`src/rtl/grid_renderer_pipe_if.sv`:
```
// Pixel-stream bundle for grid_renderer_pipe: VGA position and board state
// flow into the renderer, registered colour and blink phase flow back out.
interface grid_renderer_pipe_if #(
   parameter int ROWS = 5,
   parameter int COLS = 10
);
   localparam int RW = (ROWS > 1) ? $clog2(ROWS) : 1;
   localparam int CW = (COLS > 1) ? $clog2(COLS) : 1;

   logic                   pixel_en;
   logic [9:0]             hs;
   logic [9:0]             vs;
   logic [ROWS*COLS*3-1:0] states_flat;
   logic [RW-1:0]          cursor_row;
   logic [CW-1:0]          cursor_col;
   logic                   cursor_en;
   logic [7:0]             r;
   logic [7:0]             g;
   logic [7:0]             b;
   logic                   rgb_valid;
   logic                   blink;

   // Source side: timing controller plus board-state owner.
   modport master (
      output pixel_en, hs, vs, states_flat, cursor_row, cursor_col, cursor_en,
      input  r, g, b, rgb_valid, blink
   );

   // Renderer side.
   modport slave (
      input  pixel_en, hs, vs, states_flat, cursor_row, cursor_col, cursor_en,
      output r, g, b, rgb_valid, blink
   );
endinterface

```
`src/rtl/grid_renderer_pipe.sv`:
```
// Board renderer: tracks the cell under the beam with incremental counters,
// snapshots board/cursor state at frame start, and emits registered RGB two
// cycles after each pixel is presented.
module grid_renderer_pipe #(
   parameter int ROWS         = 5,
   parameter int COLS         = 10,
   parameter int CELL_W       = 64,
   parameter int CELL_H       = 96,
   parameter int LINE_W       = 5,
   parameter int DIV_COL      = 5,
   parameter int DIV_W        = 10,
   parameter int BLINK_FRAMES = 30
) (
   input logic                 clk,
   input logic                 reset,
   grid_renderer_pipe_if.slave bus
);
   localparam int RW  = (ROWS > 1) ? $clog2(ROWS) : 1;
   localparam int CW  = (COLS > 1) ? $clog2(COLS) : 1;
   localparam int XOW = (CELL_W > 1) ? $clog2(CELL_W) : 1;
   localparam int YOW = (CELL_H > 1) ? $clog2(CELL_H) : 1;
   localparam int XCW = $clog2(COLS + 1);   // xcol saturates at COLS
   localparam int YRW = $clog2(ROWS + 1);   // yrow saturates at ROWS
   localparam int FCW = (BLINK_FRAMES > 1) ? $clog2(BLINK_FRAMES) : 1;

   typedef logic [ROWS-1:0][COLS-1:0][2:0] board_t;

   function automatic logic [23:0] palette(input logic [2:0] code);
      logic [23:0] c;
      case (code)
         3'd0:    c = 24'h000080;
         3'd1:    c = 24'h808080;
         3'd2:    c = 24'hFF0000;
         3'd3:    c = 24'hFFFFFF;
         3'd4:    c = 24'h800000;
         3'd5:    c = 24'h00FF00;
         3'd6:    c = 24'hFFFF00;
         default: c = 24'hFF00FF;
      endcase
      return c;
   endfunction

   logic line_start;
   logic frame_start;
   assign line_start  = bus.pixel_en && (bus.hs == 10'd0);
   assign frame_start = line_start && (bus.vs == 10'd0);

   // Counter registers hold the position of the most recent visible pixel;
   // the *_c values are the position of the pixel on the bus this cycle.
   logic [XOW-1:0] xoff_q, xoff_c;
   logic [XCW-1:0] xcol_q, xcol_c;
   logic [YOW-1:0] yoff_q, yoff_c;
   logic [YRW-1:0] yrow_q, yrow_c;

   board_t         board_q, board_c;
   logic [RW-1:0]  crow_q, crow_c;
   logic [CW-1:0]  ccol_q, ccol_c;
   logic           cen_q, cen_c;

   logic [FCW-1:0] fcnt_q, fcnt_c;
   logic           blink_q, blink_c;

   // Horizontal position of the presented pixel: restart at hs==0, else step.
   always_comb begin
      xoff_c = xoff_q;
      xcol_c = xcol_q;
      if (line_start) begin
         xoff_c = '0;
         xcol_c = '0;
      end else if (bus.pixel_en) begin
         if (xoff_q == XOW'(CELL_W - 1)) begin
            xoff_c = '0;
            if (xcol_q != XCW'(COLS)) xcol_c = xcol_q + 1'b1;
         end else begin
            xoff_c = xoff_q + 1'b1;
         end
      end
   end

   // Vertical position: only the first pixel of a line moves it.
   always_comb begin
      yoff_c = yoff_q;
      yrow_c = yrow_q;
      if (line_start) begin
         if (bus.vs == 10'd0) begin
            yoff_c = '0;
            yrow_c = '0;
         end else if (yoff_q == YOW'(CELL_H - 1)) begin
            yoff_c = '0;
            if (yrow_q != YRW'(ROWS)) yrow_c = yrow_q + 1'b1;
         end else begin
            yoff_c = yoff_q + 1'b1;
         end
      end
   end

   // Snapshot and blink phase, bypassed on frame start so the first pixel of
   // a frame already sees the freshly latched state.
   always_comb begin
      board_c = board_q;
      crow_c  = crow_q;
      ccol_c  = ccol_q;
      cen_c   = cen_q;
      fcnt_c  = fcnt_q;
      blink_c = blink_q;
      if (frame_start) begin
         board_c = bus.states_flat;
         crow_c  = bus.cursor_row;
         ccol_c  = bus.cursor_col;
         cen_c   = bus.cursor_en;
         if (fcnt_q == FCW'(BLINK_FRAMES - 1)) begin
            fcnt_c  = '0;
            blink_c = ~blink_q;
         end else begin
            fcnt_c = fcnt_q + 1'b1;
         end
      end
   end

   // Position, snapshot and frame-counter state.
   always_ff @(posedge clk) begin
      if (!reset) begin
         xoff_q  <= '0;
         xcol_q  <= '0;
         yoff_q  <= '0;
         yrow_q  <= '0;
         board_q <= '0;
         crow_q  <= '0;
         ccol_q  <= '0;
         cen_q   <= 1'b0;
         fcnt_q  <= '0;
         blink_q <= 1'b0;
      end else begin
         xoff_q  <= xoff_c;
         xcol_q  <= xcol_c;
         yoff_q  <= yoff_c;
         yrow_q  <= yrow_c;
         board_q <= board_c;
         crow_q  <= crow_c;
         ccol_q  <= ccol_c;
         cen_q   <= cen_c;
         fcnt_q  <= fcnt_c;
         blink_q <= blink_c;
      end
   end

   // Cell lookup for the presented pixel; out-of-grid positions never index
   // the board and never match the cursor.
   logic       in_grid_c;
   logic [2:0] code_c;
   logic       hit_c;
   always_comb begin
      in_grid_c = (xcol_c < XCW'(COLS)) && (yrow_c < YRW'(ROWS));
      code_c    = '0;
      hit_c     = 1'b0;
      if (in_grid_c) begin
         code_c = board_c[RW'(yrow_c)][CW'(xcol_c)];
         hit_c  = cen_c && blink_c &&
                  (32'(yrow_c) == 32'(crow_c)) && (32'(xcol_c) == 32'(ccol_c));
      end
   end

   // Stage 1: position within the cell, cell code and cursor match.
   logic           s1_in;
   logic [XOW-1:0] s1_xoff;
   logic [YOW-1:0] s1_yoff;
   logic [XCW-1:0] s1_xcol;
   logic [2:0]     s1_code;
   logic           s1_hit;
   always_ff @(posedge clk) begin
      if (!reset) begin
         s1_in   <= 1'b0;
         s1_xoff <= '0;
         s1_yoff <= '0;
         s1_xcol <= '0;
         s1_code <= '0;
         s1_hit  <= 1'b0;
      end else begin
         s1_in   <= bus.pixel_en && in_grid_c;
         s1_xoff <= xoff_c;
         s1_yoff <= yoff_c;
         s1_xcol <= xcol_c;
         s1_code <= code_c;
         s1_hit  <= hit_c;
      end
   end

   // Colour priority: blank, division band, grid line, cursor, cell palette.
   logic [23:0] rgb_c;
   always_comb begin
      rgb_c = 24'h000000;
      if (s1_in) begin
         if ((32'(s1_xcol) == DIV_COL) && (32'(s1_xoff) < DIV_W))
            rgb_c = 24'h00FFFF;
         else if ((32'(s1_xoff) < LINE_W) || (32'(s1_yoff) < LINE_W))
            rgb_c = 24'h202020;
         else if (s1_hit)
            rgb_c = 24'hFFA500;
         else
            rgb_c = palette(s1_code);
      end
   end

   // Stage 2: registered colour plus the pixel_en delay line.
   logic [23:0] rgb_q;
   logic [2:1]  vld_pipe;
   always_ff @(posedge clk) begin
      if (!reset) begin
         rgb_q    <= '0;
         vld_pipe <= '0;
      end else begin
         rgb_q    <= rgb_c;
         vld_pipe <= {vld_pipe[1], bus.pixel_en};
      end
   end

   assign bus.r         = rgb_q[23:16];
   assign bus.g         = rgb_q[15:8];
   assign bus.b         = rgb_q[7:0];
   assign bus.rgb_valid = vld_pipe[2];
   assign bus.blink     = blink_q;
endmodule

```
`src/flat_wrapper.sv`:
```
// flat-port wrapper written by rule: the top's interface ports become plain ports
module grid_renderer_pipe_flat 
#(
   parameter int ROWS         = 5,
   parameter int COLS         = 10,
   parameter int CELL_W       = 64,
   parameter int CELL_H       = 96,
   parameter int LINE_W       = 5,
   parameter int DIV_COL      = 5,
   parameter int DIV_W        = 10,
   parameter int BLINK_FRAMES = 30
)
  (clk, reset, bus_pixel_en, bus_hs, bus_vs, bus_states_flat, bus_cursor_row, bus_cursor_col, bus_cursor_en, bus_r, bus_g, bus_b, bus_rgb_valid, bus_blink);
  grid_renderer_pipe_if #(.ROWS(ROWS), .COLS(COLS)) bus_i ();
  input logic clk;
  input logic reset;
  input wire logic [$bits(bus_i.pixel_en)-1:0] bus_pixel_en;
  input wire logic [$bits(bus_i.hs)-1:0] bus_hs;
  input wire logic [$bits(bus_i.vs)-1:0] bus_vs;
  input wire logic [$bits(bus_i.states_flat)-1:0] bus_states_flat;
  input wire logic [$bits(bus_i.cursor_row)-1:0] bus_cursor_row;
  input wire logic [$bits(bus_i.cursor_col)-1:0] bus_cursor_col;
  input wire logic [$bits(bus_i.cursor_en)-1:0] bus_cursor_en;
  output wire logic [$bits(bus_i.r)-1:0] bus_r;
  output wire logic [$bits(bus_i.g)-1:0] bus_g;
  output wire logic [$bits(bus_i.b)-1:0] bus_b;
  output wire logic [$bits(bus_i.rgb_valid)-1:0] bus_rgb_valid;
  output wire logic [$bits(bus_i.blink)-1:0] bus_blink;
  assign bus_i.pixel_en = bus_pixel_en;
  assign bus_i.hs = bus_hs;
  assign bus_i.vs = bus_vs;
  assign bus_i.states_flat = bus_states_flat;
  assign bus_i.cursor_row = bus_cursor_row;
  assign bus_i.cursor_col = bus_cursor_col;
  assign bus_i.cursor_en = bus_cursor_en;
  assign bus_r = bus_i.r;
  assign bus_g = bus_i.g;
  assign bus_b = bus_i.b;
  assign bus_rgb_valid = bus_i.rgb_valid;
  assign bus_blink = bus_i.blink;
  grid_renderer_pipe #(.ROWS(ROWS), .COLS(COLS), .CELL_W(CELL_W), .CELL_H(CELL_H), .LINE_W(LINE_W), .DIV_COL(DIV_COL), .DIV_W(DIV_W), .BLINK_FRAMES(BLINK_FRAMES)) u_core (.clk(clk), .reset(reset), .bus(bus_i));
endmodule
```
`config.mk`:
```
export PLATFORM = asap7
export DESIGN_NAME = grid_renderer_pipe_flat
export DESIGN_NICKNAME = d
export VERILOG_FILES = /design/src/rtl/grid_renderer_pipe_if.sv /design/src/rtl/grid_renderer_pipe.sv /design/src/flat_wrapper.sv
export SDC_FILE = /design/constraint.sdc
export NUM_CORES = 1
export LEC_CHECK = 0
export BUFFER_PORTS_ARGS = -buffer_cell BUFx2_ASAP7_75t_R
export CORE_MARGIN = 1
export CORE_UTILIZATION = 50
export CORNER = BC
export CTS_CLUSTER_DIAMETER = 8
export DETAILED_ROUTE_END_ITERATION = 7
export PLACE_DENSITY_LB_ADDON = 0.12
export SLEW_MARGIN = 30
export SYNTH_ARGS = -nofsm -noshare
export SYNTH_HDL_FRONTEND = slang
export SYNTH_SLANG_ARGS = --single-unit
```
`constraint.sdc`:
```
# times in ps, capacitances in fF
create_clock -name clk -period 460 [get_ports clk]
set_clock_uncertainty 20 [all_clocks]
set_input_delay 92 -clock clk [delete_from_list [all_inputs] [get_ports clk]]
set_output_delay 92 -clock clk [all_outputs]
set_load 5 [all_outputs]
```
# Yosys cells after proc, flatten, opt, wreduce, memory -nomap -nowiden
# Cells that the tools add are included.
# classes
add_sub_neg	5
order_cmp	7
eq_ne	14
mux	26
bitwise_logic	3
reduce_logical	17
# ops
op	n
one-hot mux 24 bit (7 select lines)	1
2-to-1 mux 150 bit	1
binary-select mux 30 bit (select 3 bit)	1
2-to-1 mux 30 bit	1
2-to-1 mux 24 bit	1
2-to-1 mux 22 bit	1
zero test 10 bit	2
2-to-1 mux 4 bit	5
2-to-1 mux 3 bit	6
2-to-1 mux 16 bit	1
2-to-1 mux 7 bit	2
binary-select mux 3 bit (select 4 bit)	1
== test 3 bit (second input constant)	3
logical AND 1 bit	8
adder 7 x 1 -> 7 bit (second input constant)	1
== test 7 bit (second input constant)	1
< comparator 7 x 3 -> 1 bit (second input constant)	1
adder 6 x 1 -> 6 bit (second input constant)	1
== test 3 x 2 -> 1 bit (second input constant)	2
== test 6 bit (second input constant)	1
< comparator 6 x 3 -> 1 bit (second input constant)	1
< comparator 6 x 4 -> 1 bit (second input constant)	1
2-to-1 mux 6 bit	1
adder 5 x 1 -> 5 bit (second input constant)	1
22 further kinds	27
# totals
reg_bits	215
in_bits	181
wordCells	138

# Longest topological paths before layout
# Gate-level depths: netlist of run 1.
# logic_depth
word_depth	9
ltp_mapped	13
depth_no_buf	10

# Least setup slack after synthesis of run 1
# No wires, ideal clock.
# synth_timing
path_type	input port to flip-flop
from	input bus_hs[6]
to	register u_core.s1_code[1]
setup_time_ps	15.2
arrival_ps	345.4
path_slack_ps	79.4
path_stages	12
n_path_buf	2
cell_sequence	OR4x1 OR5x1 BUFx3 NOR2x2 BUFx3 NAND2x1 OA211x2 AO21x1 OA211x2 OA33x2 NAND2x1 AO31x2
# synth_between
elab_chain_len	8
# synth_lines
item	line_no	rtl
start: declaration	flat_wrapper.sv:18	input wire logic [$bits(bus_i.hs)-1:0] bus_hs;
zero test 10 bit *	grid_renderer_pipe.sv:45	assign line_start = bus.pixel_en && (bus.hs == 10'd0);
logical AND 1 bit *	grid_renderer_pipe.sv:45	
logical AND 1 bit	grid_renderer_pipe.sv:46	assign frame_start = line_start && (bus.vs == 10'd0);
2-to-1 mux 150 bit	grid_renderer_pipe.sv:106	if (frame_start) begin
binary-select mux 30 bit (select 3 bit)	grid_renderer_pipe.sv:157	code_c = board_c[RW'(yrow_c)][CW'(xcol_c)];
2-to-1 mux 30 bit (not written as such)	grid_renderer_pipe.sv:157	
binary-select mux 3 bit (select 4 bit)	grid_renderer_pipe.sv:157	
2-to-1 mux 3 bit (not written as such)	grid_renderer_pipe.sv:157	
end signal: assignment	grid_renderer_pipe.sv:183	s1_code <= code_c;
end: declaration	grid_renderer_pipe.sv:168	logic [2:0] s1_code;
# Every way passes the cells marked *; elsewhere a longest branch is shown, timed or not. The select of a mux whose other input is x is not followed.
# A chain may end at the register's enable or synchronous reset.

==> summary.txt, run 1 <==
Run status
  – Status: finished, final reports clean

Synthesis
  – Post-synthesis cell area: approximately 150 sq um
  – Top_reg_cell synth: DFFHQNx1
  – Yosys reg bits: about 200
  – Yosys warns: 1
  – Synth unique cells: 36
  – Seq/Total Area, Yosys: 0.3963
  – Post-synthesis cell count: around 1100
  – Fraction of registers with async set or reset after synthesis: 0
  – Mean area per synthesized cell: 0.1317 sq um
  – Mapped Nets: about 1300

Setup path
  – Crit-path max cell delay: around 50 ps
  – Startpoint Class: register
  – Critical path's slowest cell: DFFHQNx1
  – Critical path fanouts, max: 20
  – Critical Path, Cell by Cell: OR5x1 > OR4x2 > OA21x2 > OA21x2 > BUFx6f > OAI21x1 > AND3x1 > AND3x1 > AND4x1 > AO31x2
  – Reg2reg setup slack: between 80 and 90 ps
  – Critical path capture point type: register
  – CP Data Arrival Time: about 420 ps
  – Top delay family on crit path: simple AND/OR/NAND/NOR gates
  – Worst Path Required: approximately 500 ps
  – Crit path kind: register to register
  – Worst path buffer plus inverter count: 1

Floorplanning
  – Core box area: 292.1 sq um
  – Die height: between 15 and 20 um
  – Ports: 207
  – Die width: about 19 um
  – Die area: roughly 370 sq um
  – Cell Rows: 63
  – Starting density of the core: 0.5064

Timing
  – Sum Neg Setup Slack: 0 ps
  – Final Hold Viols: 0
  – Final setup viols: 0
  – Slew HR: 0.4305
  – Max Freq: roughly 2.7 GHz
  – Tmin final: 374.6 ps
  – Crit share post-route: 0.8143
  – Worst hold margin: 20.43 ps
  – Slew @ Worst Pin: ~180 ps
  – RSZ-0062 raised after global routing: no
  – Final Slew Violations: 0

Global routing
  – First-pass GRT wire length: around 5000 um
  – Number of global-route vias before repair: 10070
  – Total global-route track usage: 0.1080
  – Largest net degree at the start of global routing: between 80 and 90
  – Grt total ovfl: 0

Final layout
  – Diode count: 0
  – Multi-input logic area: a little under 80 sq um
  – Area Overhead vs Synth: 13.12%
  – Final instance area: between 150 and 200 sq um
  – Most frequent cells in the layout: BUFx2 (214), NAND2x1 (201), DFFHQNx1 (201)
  – Fillers: 1601
  – Fraction of layout cells with a size suffix above 1: 0.4845
  – Commonest non-fill, non-tap cell in the layout: BUFx2
  – Sequential Area: 58.61 sq um
  – Layout net count: roughly 1500

Pwr
  – Peak VDD IR: about 3.0 mV
  – PD cells: about 7400 mW/mm^2
  – Static Leakage: between 100 and 150 nW

Clock network
  – Num CTS Buffers: 24
  – Number of hold buffers added after cts: 0
  – Clock sinks: about 200
  – TritonCTS clock tree: done
  – H-tree Lvls: 1
  – Worst skew pair latency: a little over 70 ps
  – Cts repair resizes: 0
  – Clk pin slew, worst setup/hold paths: 12 ps
  – CTS Root Buffer Type: BUFx4
  – Post-CTS Setup Inserts: 0
  – Clock Path Buffers: 3

Drt
  – DR WL/cell: 2.382 um
  – Final WL: 3383 um
  – Residual DRC count: 0
  – Drt pass-1 iters: 4
  – Drt via density: around 7.6
  – Via count: approximately 11000
  – Remaining antenna violation count: 0
  – Number of DRC markers in iteration 0: 315

Flow run
  – Max-Cap Viols: 0

Place
  – Port bufs: 206
  – Total placed instance area: between 150 and 200 sq um
  – Routability Congestion: approximately 0.6
  – DP HPWL: 2446 um

Worst hold path
  – Worst hold path type: input pin to register
where the power goes:
part           internal, mW  switching, mW
registers             0.661        0.00144
clock network         0.291          0.233
logic                0.0312         0.0247
total                 0.984          0.259
routing by layer:
| layer | vias up | GRT usage | routed length [um] |
|---|---|---|---|
| M7 | - | 0 | 0 |
| M4 | 155 | 0.03598 | 339 |
| M1 | 4259 | - | - |
| M5 | 0 | 0.03014 | 149 |
| M3 | 560 | 0.2091 | 1556 |
| M2 | 5783 | 0.2536 | 1337 |
| M6 | 0 | 0 | 0 |
Yosys cell counts, drive strengths merged, types with 4 or more instances:
library cell | n | area (sq um)
AO221 | 6 | 0.8748
OA211 | 177 | 20.65
DFFHQN | 201 | 58.61
OR4 | 11 | 1.137
INV | 36 | 1.575
OA21 | 50 | 5.103
AOI21 | 16 | 1.866
AND4 | 15 | 1.531
AND3 | 25 | 2.187
NOR2 | 19 | 1.720
XNOR2 | 13 | 2.085
OR3 | 25 | 2.187
OAI22 | 13 | 1.895
OR2 | 6 | 0.5249
NAND2 | 201 | 17.58
XOR2 | 7 | 1.123
OR5 | 4 | 0.4666
AO21 | 75 | 6.561
AND2 | 88 | 7.757
OAI21 | 14 | 1.633
BUF | 105 | 8.252
final timing paths:
kind | from | endpoint | cells past startpoint
setup / recovery | u_core.s1_yoff[1] | u_core.s1_code[1] | 10
setup reg to reg | u_core.s1_yoff[1] | u_core.s1_code[1] | 10
hold / removal | bus_pixel_en | u_core.vld_pipe[1] | 2
hold reg to reg | u_core.vld_pipe[1] | u_core.vld_pipe[2] | 2
metrics by stage:
step	setup slack, ps	std cells	power, mW	util
final	85.43	1420	1.243	0.5728
after global routing	76.66	1420	1.271	0.5728
after CTS	87.99	1420	1.249	0.5728
after detailed placement	39.06	1381	0.7397	0.5540
after global placement	40.70	1381	0.7399	0.5540
after floorplan	79.43	1123	0.6997	-
cells by family after synthesis:
kind of cell,share of synthesized area
AO/OA/AOI/OAI,0.2735
XOR/XNOR,0.02169
buffers and inverters,0.06644
flip-flops,0.3963
AND/OR/NAND/NOR,0.2421
state kept, by name, indices dropped and copies added (netlist names):
| register | flops |
|---|---|
| u_core.board_q | 150 |
| u_core.bus.blink | 1 |
| u_core.ccol_q | 4 |
| u_core.cen_q | 1 |
| u_core.crow_q | 3 |
| u_core.fcnt_q | 5 |
| u_core.rgb_q | 10 |
| u_core.s1_code | 3 |
| u_core.s1_hit | 1 |
| u_core.s1_in | 1 |
| u_core.s1_xcol | 4 |
| u_core.s1_xoff | 6 |
| u_core.s1_yoff | 7 |
| u_core.vld_pipe | 2 |
| u_core.yrow_q | 3 |
final cells by class:
type / count / area share
sequential: 201 / 0.3503
timing repair buffer: 237 / 0.1099
clock buffer: 39 / 0.03294
tap: 126 / 0.02196
multi-input combinational: 781 / 0.4755
inverter: 36 / 0.009411
worst register-to-register path, delay by kind of cell (launching register included):
family	cells	stage delay, ps
simple gates	5	167
compound gates	4	103
flops	1	49
buf+inv	1	25
No activity file was read; power rests on OpenSTA's default activity.
==> run 2, diff against run 1 <==
Clock period 460 ps to 370 ps, I/O delays scaled along.
==> summary.txt, run 2 (synthesized netlist as in run 1, its figures left out) <==
Run status
  – Status: finished, final reports clean

Timing
  – Final Slew Violations: 0 (unchanged)
  – Tmin final: 347.1 ps (-27.43 ps)
  – Final setup viols: 0 (unchanged)
  – Max Freq: 2.881 GHz (+7.9%)
  – Final Hold Viols: 0 (unchanged)
  – Crit share post-route: 0.9382 (+0.1239)
  – Slew HR: 0.4579 (+0.02747)
  – Slew @ Worst Pin: 173.5 ps (-8.792 ps)
  – RSZ-0062 raised after global routing: no

Drt
  – Via count: 11500 (+6.9%)
  – DR WL/cell: 2.244 um (-5.8%)
  – Drt via density: 7.369 (-2.7%)
  – Final WL: 3501 um (+3.5%)
  – Residual DRC count: 0 (unchanged)
  – DR WL M4: 314 um (-7.4%)
  – Remaining antenna violation count: 0 (unchanged)
  – M3 wire len: 1662 um (+6.8%)
  – Drt pass-1 iters: 6 (+2)
  – M2 Wirelength: 1381 um (+3.3%)
  – Number of DRC markers in iteration 0: 378 (+20%)

Floorplanning
  – Core box area: 292.1 sq um (unchanged)
  – Starting density of the core: 0.5064 (unchanged)
  – Die area: 368.6 sq um (unchanged)
  – Cell Rows: 63 (unchanged)
  – Die width: 19.20 um (unchanged)
  – Die height: 19.20 um (unchanged)
  – Ports: 207 (unchanged)

Clock network
  – Worst skew pair latency: 73 ps (+2 ps)
  – Clock Path Buffers: 3 (unchanged)
  – Clock sinks: 201 (unchanged)
  – H-tree Lvls: 1 (unchanged)
  – TritonCTS clock tree: done
  – Cts repair resizes: 0 (unchanged)
  – Clk pin slew, worst setup/hold paths: 13 ps (about the same)
  – Num CTS Buffers: 25 (+4.2%)
  – CTS Root Buffer Type: BUFx4
  – Post-CTS Setup Inserts: 0 (unchanged)

Final layout
  – Diode count: 0 (unchanged)
  – Most frequent cells in the layout: BUFx2 (308), NAND2x1 (201), DFFHQNx1 (201)
  – Commonest non-fill, non-tap cell in the layout: BUFx2
  – Max reg flops: 150 (unchanged)
  – Area Overhead vs Synth: 21.16%
  – Biggest register: u_core.board_q
  – Final core occ: 0.6136 (+0.04073)
  – Regs by FF count: u_core.board_q: 150 flops, u_core.rgb_q: 10 flops, u_core.s1_yoff: 7 flops
  – Fraction of layout cells with a size suffix above 1: 0.5349 (+0.05032)
  – Layout net count: 1602 (+9.6%)
  – Final Non-Filler Cells: 1560 (+9.9%)

Setup path
  – Reg2reg setup slack: 23 ps (-63 ps)
  – CP startpoint: u_core.s1_yoff[2]
  – Crit path kind: register to register
  – Critical path capture point type: register
  – Critical path fanouts, max: 24 (+20%)
  – Startpoint Class: register
  – Worst R2R Start: u_core.s1_yoff[2]
  – CP Data Arrival Time: 390 ps (-25 ps)
  – Worst Path Required: 413 ps (-88 ps)

Global routing
  – Total global-route track usage: 0.1112 (+0.003244)
  – Largest net degree at the start of global routing: 84 (+3.7%)
  – First-pass GRT wire length: 5282 um (+3.5%)
  – Number of global-route vias before repair: 10360 (+2.8%)
  – Grt total ovfl: 0 (unchanged)

Place
  – DP HPWL: 2535 um (+3.6%)
  – Post-Place Cells: 1428 (+3.4%)
  – Port bufs: 206 (unchanged)
  – Routability Congestion: 0.5856 (-2.0%)

Worst hold path
  – Hold path start: bus_states_flat[9]
  – Worst hold path type: input pin to register

Pwr
  – PD cells: 8694 mW/mm^2 (+17%)
  – Peak VDD IR: 3.801 mV (+27%)
  – Static Leakage: 132.0 nW (+11%)
  – Pwr Total: 1.558 mW (+25%)

Flow run
  – Max-Cap Viols: 0 (unchanged)
run 2: worst paths after layout:
path,to,cells past startpoint
hold reg to reg,u_core.vld_pipe[2],2
hold / removal,u_core.board_q[9],2
setup reg to reg,u_core.s1_code[0],11
setup / recovery,u_core.s1_code[0],11
run 2: cell type report:
| cell class | instances | area [sq um] |
|---|---|---|
| clock buffer | 40 | 5.424 |
| fill | 1563 | 112.9 |
| inverter | 36 | 1.575 |
| multi-input combinational | 781 | 79.56 |
| sequential | 201 | 58.61 |
| tap | 126 | 3.674 |
| timing repair buffer | 376 | 30.37 |
run 2: per-stage QoR:
stage / setup WS (ps) / cell area [sq um] / setup TNS (ps) / hold slack [ps]
after global routing: 17.48 / 179.2 / 0 / 0.01227
after CTS: 24.95 / 174.6 / 0 / 0.01014
after global placement: -6.899 / 167.1 / -16.89 / 21.47
final: 22.87 / 179.2 / 0 / 3.703
after floorplan: 7.432 / 147.9 / 0 / 21.29
after detailed placement: -9.408 / 167.1 / -24.14 / 21.66
run 2: critical path, cell delays in order (launching register included):
cell and delay (ps):
DFFHQNx1 46, OR5x1 44, OR4x2 41, OA21x2 22, OA21x2 22, BUFx6f 20
AND2x2 21, OR3x1 19, OA211x2 27, OAI22x1 11, OA22x2 18, AO32x1 18
run 2: routing by layer:
metal / track usage / up-vias / share of wire
M1: - / 4539 / -
M2: 0.2651 / 6153 / 0.39
M3: 0.2220 / 652 / 0.47
M4: 0.02637 / 152 / 0.090
M5: 0.02903 / 0 / 0.041
M6: 0 / 0 / 0
M7: 0 / - / 0
run 2: report_power, final:
part | total [mW] | internal, mW | switching (mW)
Combinational | 0.0915 | 0.0552 | 0.0362
Sequential | 0.824 | 0.823 | 0.00179
Clock | 0.642 | 0.351 | 0.291
Total | 1.56 | 1.23 | 0.329
run 2: timing repair:
item	4_1_cts	5_1_grt
endpoints found under the setup margin	0	0
hold endpoints to repair	29	63
hold buffers	29	63
==> run 3, diff against run 2 <==
==> constraint.sdc (replaced) <==
# times in ps, capacitances in fF
create_clock -name clk -period 370 [get_ports clk]
set_clock_uncertainty 20 [all_clocks]
set_input_delay 18.5 -clock clk [delete_from_list [all_inputs] [get_ports clk]]
set_output_delay 18.5 -clock clk [all_outputs]
set_load 5 [all_outputs]
==> summary.txt, run 3 (synthesized netlist as in run 1, its figures left out) <==
Run status
  – Status: finished, violations left
  – Failing checks: hold timing, setup timing

Floorplanning
  – Ports: 207 (unchanged)
  – Cell Rows: 63 (unchanged)
  – Die height: 19.20 um (unchanged)
  – Die area: 368.6 sq um (unchanged)
  – Die width: 19.20 um (unchanged)
  – Core box area: 292.1 sq um (unchanged)
  – Starting density of the core: 0.5064 (unchanged)

Flow run
  – Max-Cap Viols: 0 (unchanged)

Final layout
  – Fillers: 1316 (-16%)
  – Max reg flops: 150 (unchanged)
  – Final Non-Filler Cells: 2067 (+33%)
  – Regs by FF count: u_core.board_q: 150 flops, u_core.rgb_q: 10 flops, u_core.s1_yoff: 7 flops
  – Final instance area: 215.0 sq um (+20%)
  – Commonest non-fill, non-tap cell in the layout: BUFx2
  – Most frequent cells in the layout: BUFx2 (847), NAND2x1 (201), DFFHQNx1 (201)
  – Fraction of layout cells with a size suffix above 1: 0.6564 (+0.1215)
  – Area Overhead vs Synth: 45.35%
  – Diode count: 0 (unchanged)
  – Biggest register: u_core.board_q
  – Layout net count: 2106 (+31%)

Clock network
  – Num CTS Buffers: 24 (-4.0%)
  – Worst skew pair latency: 72 ps (about the same)
  – TritonCTS clock tree: done
  – H-tree Lvls: 1 (unchanged)
  – CTS Root Buffer Type: BUFx4
  – Clk pin slew, worst setup/hold paths: 12 ps (about the same)
  – Clock Path Buffers: 3 (unchanged)
  – Clock sinks: 201 (unchanged)

Place
  – Post-Place Cells: 1390 (-2.7%)
  – Routability Congestion: 0.5964 (+1.8%)
  – Port bufs: 206 (unchanged)
  – Pre-CTS WS: 7.833 ps (+17.24 ps)
  – Total placed instance area: 162.7 sq um (-2.7%)
  – DP HPWL: 2477 um (-2.3%)

Timing
  – Max Freq: 2.686 GHz (-6.8%)
  – RSZ-0062 raised after global routing: no
  – Worst hold margin: -15.39 ps (-19.09 ps)
  – Final Hold Viols: 72 (+72)
  – Tmin final: 372.4 ps (+25.24 ps)
  – Slew @ Worst Pin: 204.1 ps (+30.65 ps)
  – Final Slew Violations: 0 (unchanged)
  – Final setup viols: 6 (+6)
  – Slew HR: 0.3621 (-0.09579)
  – Final WS setup: -2.371 ps (-25.24 ps)
  – Crit share post-route: 1.006 (+0.06821)

Global routing
  – Number of global-route vias before repair: 11520 (+11%)
  – Total global-route track usage: 0.1179 (+0.006660)
  – Largest net degree at the start of global routing: 104 (+24%)
  – Grt total ovfl: 0 (unchanged)
  – First-pass GRT wire length: 5652 um (+7.0%)

Pwr
  – Switch share: 0.2152 (+0.003919)
  – Peak VDD IR: 4.038 mV (+6.2%)
  – Sequential share of power: 0.485 (-0.044)
  – Psw: 0.3651 mW (+11%)
  – PD cells: 7889 mW/mm^2 (-9.3%)
  – Comb pwr share: 0.105 (+0.046)
  – Clk network pwr share: 0.409 (-0.003)
  – Int Pwr: 1.331 mW (+8.3%)
  – Static Leakage: 153.5 nW (+16%)

Drt
  – Residual DRC count: 0 (unchanged)
  – Drt pass-1 iters: 4 (-2)
  – M3 wire len: 2204 um (+33%)
  – DR WL/cell: 2.080 um (-7.3%)
  – Remaining antenna violation count: 0 (unchanged)
  – DR WL M4: 422 um (+34%)
  – Number of DRC markers in iteration 0: 399 (+5.6%)
  – Drt via density: 6.865 (-6.8%)
  – M2 Wirelength: 1500 um (+8.6%)
  – Final WL: 4300 um (+23%)
  – Via count: 14190 (+23%)

Setup path
  – RR Endpoint: u_core.s1_code[2]
  – Startpoint Class: input pin
  – Worst Path Required: 412 ps (about the same)
  – Reg2reg setup slack: 14 ps (-9 ps)
  – Critical path fanouts, max: 103 (+330%)
  – Worst R2R Start: u_core.s1_xoff[2]
  – Reg2Reg Depth: 11 (unchanged)
  – CP Data Arrival Time: 414 ps (+24 ps)
  – Critical path capture point type: register
  – Crit path kind: input pin to register

Worst hold path
  – Worst hold path type: input pin to register
  – Hold path start: bus_states_flat[39]
  – Hold worst-path end: u_core.board_q[39]
  – Hold Path Stages: 5 (+3)
## run 3: cell count changes in the layout (fill, tap and decap cells not counted), sizes merged
cell	delta
BUF	+506
INV	+1
## run 3: repair_timing
item                                    in CTS  in global routing
endpoints found under the hold margin      191                191
setup buffers                                0                  1
hold buffers                               288                346
gates resized for setup                      0                  1
endpoints found under the setup margin       0                  1
## run 3: final cells by class
type,instances,area [sq um],share of cell area
clock buffer,41,5.905,0.02747
clock inverter,1,0.07290,0.0003391
inverter,36,1.575,0.007324
multi-input combinational,781,79.62,0.3703
sequential,201,58.61,0.2726
tap,126,3.674,0.01709
timing repair buffer,881,65.54,0.3048
## run 3: metrics by stage
stage	power (mW)	utilization	setup TNS (ps)	hold slack [ps]
detailed placement	0.9200	0.5569	0	20.96
global placement	0.9201	0.5569	0	20.85
global route	1.727	0.7360	0	-18.60
finish	1.696	0.7360	-6.313	-15.39
CTS	1.630	0.6492	0	-52.95
floorplan	0.8699	-	0	1.447
## run 3: how the worst max path moves through the flow
stage / slack [ps] / cells after the start / to / start
after floorplan: 34 / 12 / u_core.s1_code[1] / u_core.s1_yoff[0]
after global placement: 10 / 11 / u_core.s1_code[1] / u_core.s1_yoff[2]
after detailed placement: 8 / 11 / u_core.s1_code[0] / u_core.s1_yoff[2]
after CTS: 12 / 11 / u_core.s1_code[0] / u_core.s1_yoff[3]
after global routing: 4 / 11 / u_core.s1_code[2] / u_core.s1_yoff[3]
final: -2 / 14 / u_core.board_q[124] / bus_pixel_en
## run 3: critical path, stage by stage
cell and delay [ps]:
BUFx2 10, BUFx2 12, BUFx2 12, BUFx2 12, BUFx2 12, BUFx2 17
INVx1 21, OR5x1 56, OR2x6 37, BUFx3 30, BUFx6f 33, NAND2x1 31
OA211x2 24, BUFx2 14
## run 3: metal layers
layer | share of wire | GRT usage
M3 | 0.51 | 0.2416
M6 | 0 | 0
M4 | 0.098 | 0.02733
M2 | 0.35 | 0.2755
M7 | 0.00023 | 0
M5 | 0.040 | 0.02892
## run 3: power by group through the flow
stage | sequential (mW) | clock [mW] | combinational (mW)
after floorplan | 0.850 | 0 | 0.0203
after global placement | 0.850 | 0 | 0.0706
after detailed placement | 0.849 | 0 | 0.0705
after CTS | 0.824 | 0.692 | 0.114
after global routing | 0.823 | 0.720 | 0.185
final | 0.823 | 0.694 | 0.179
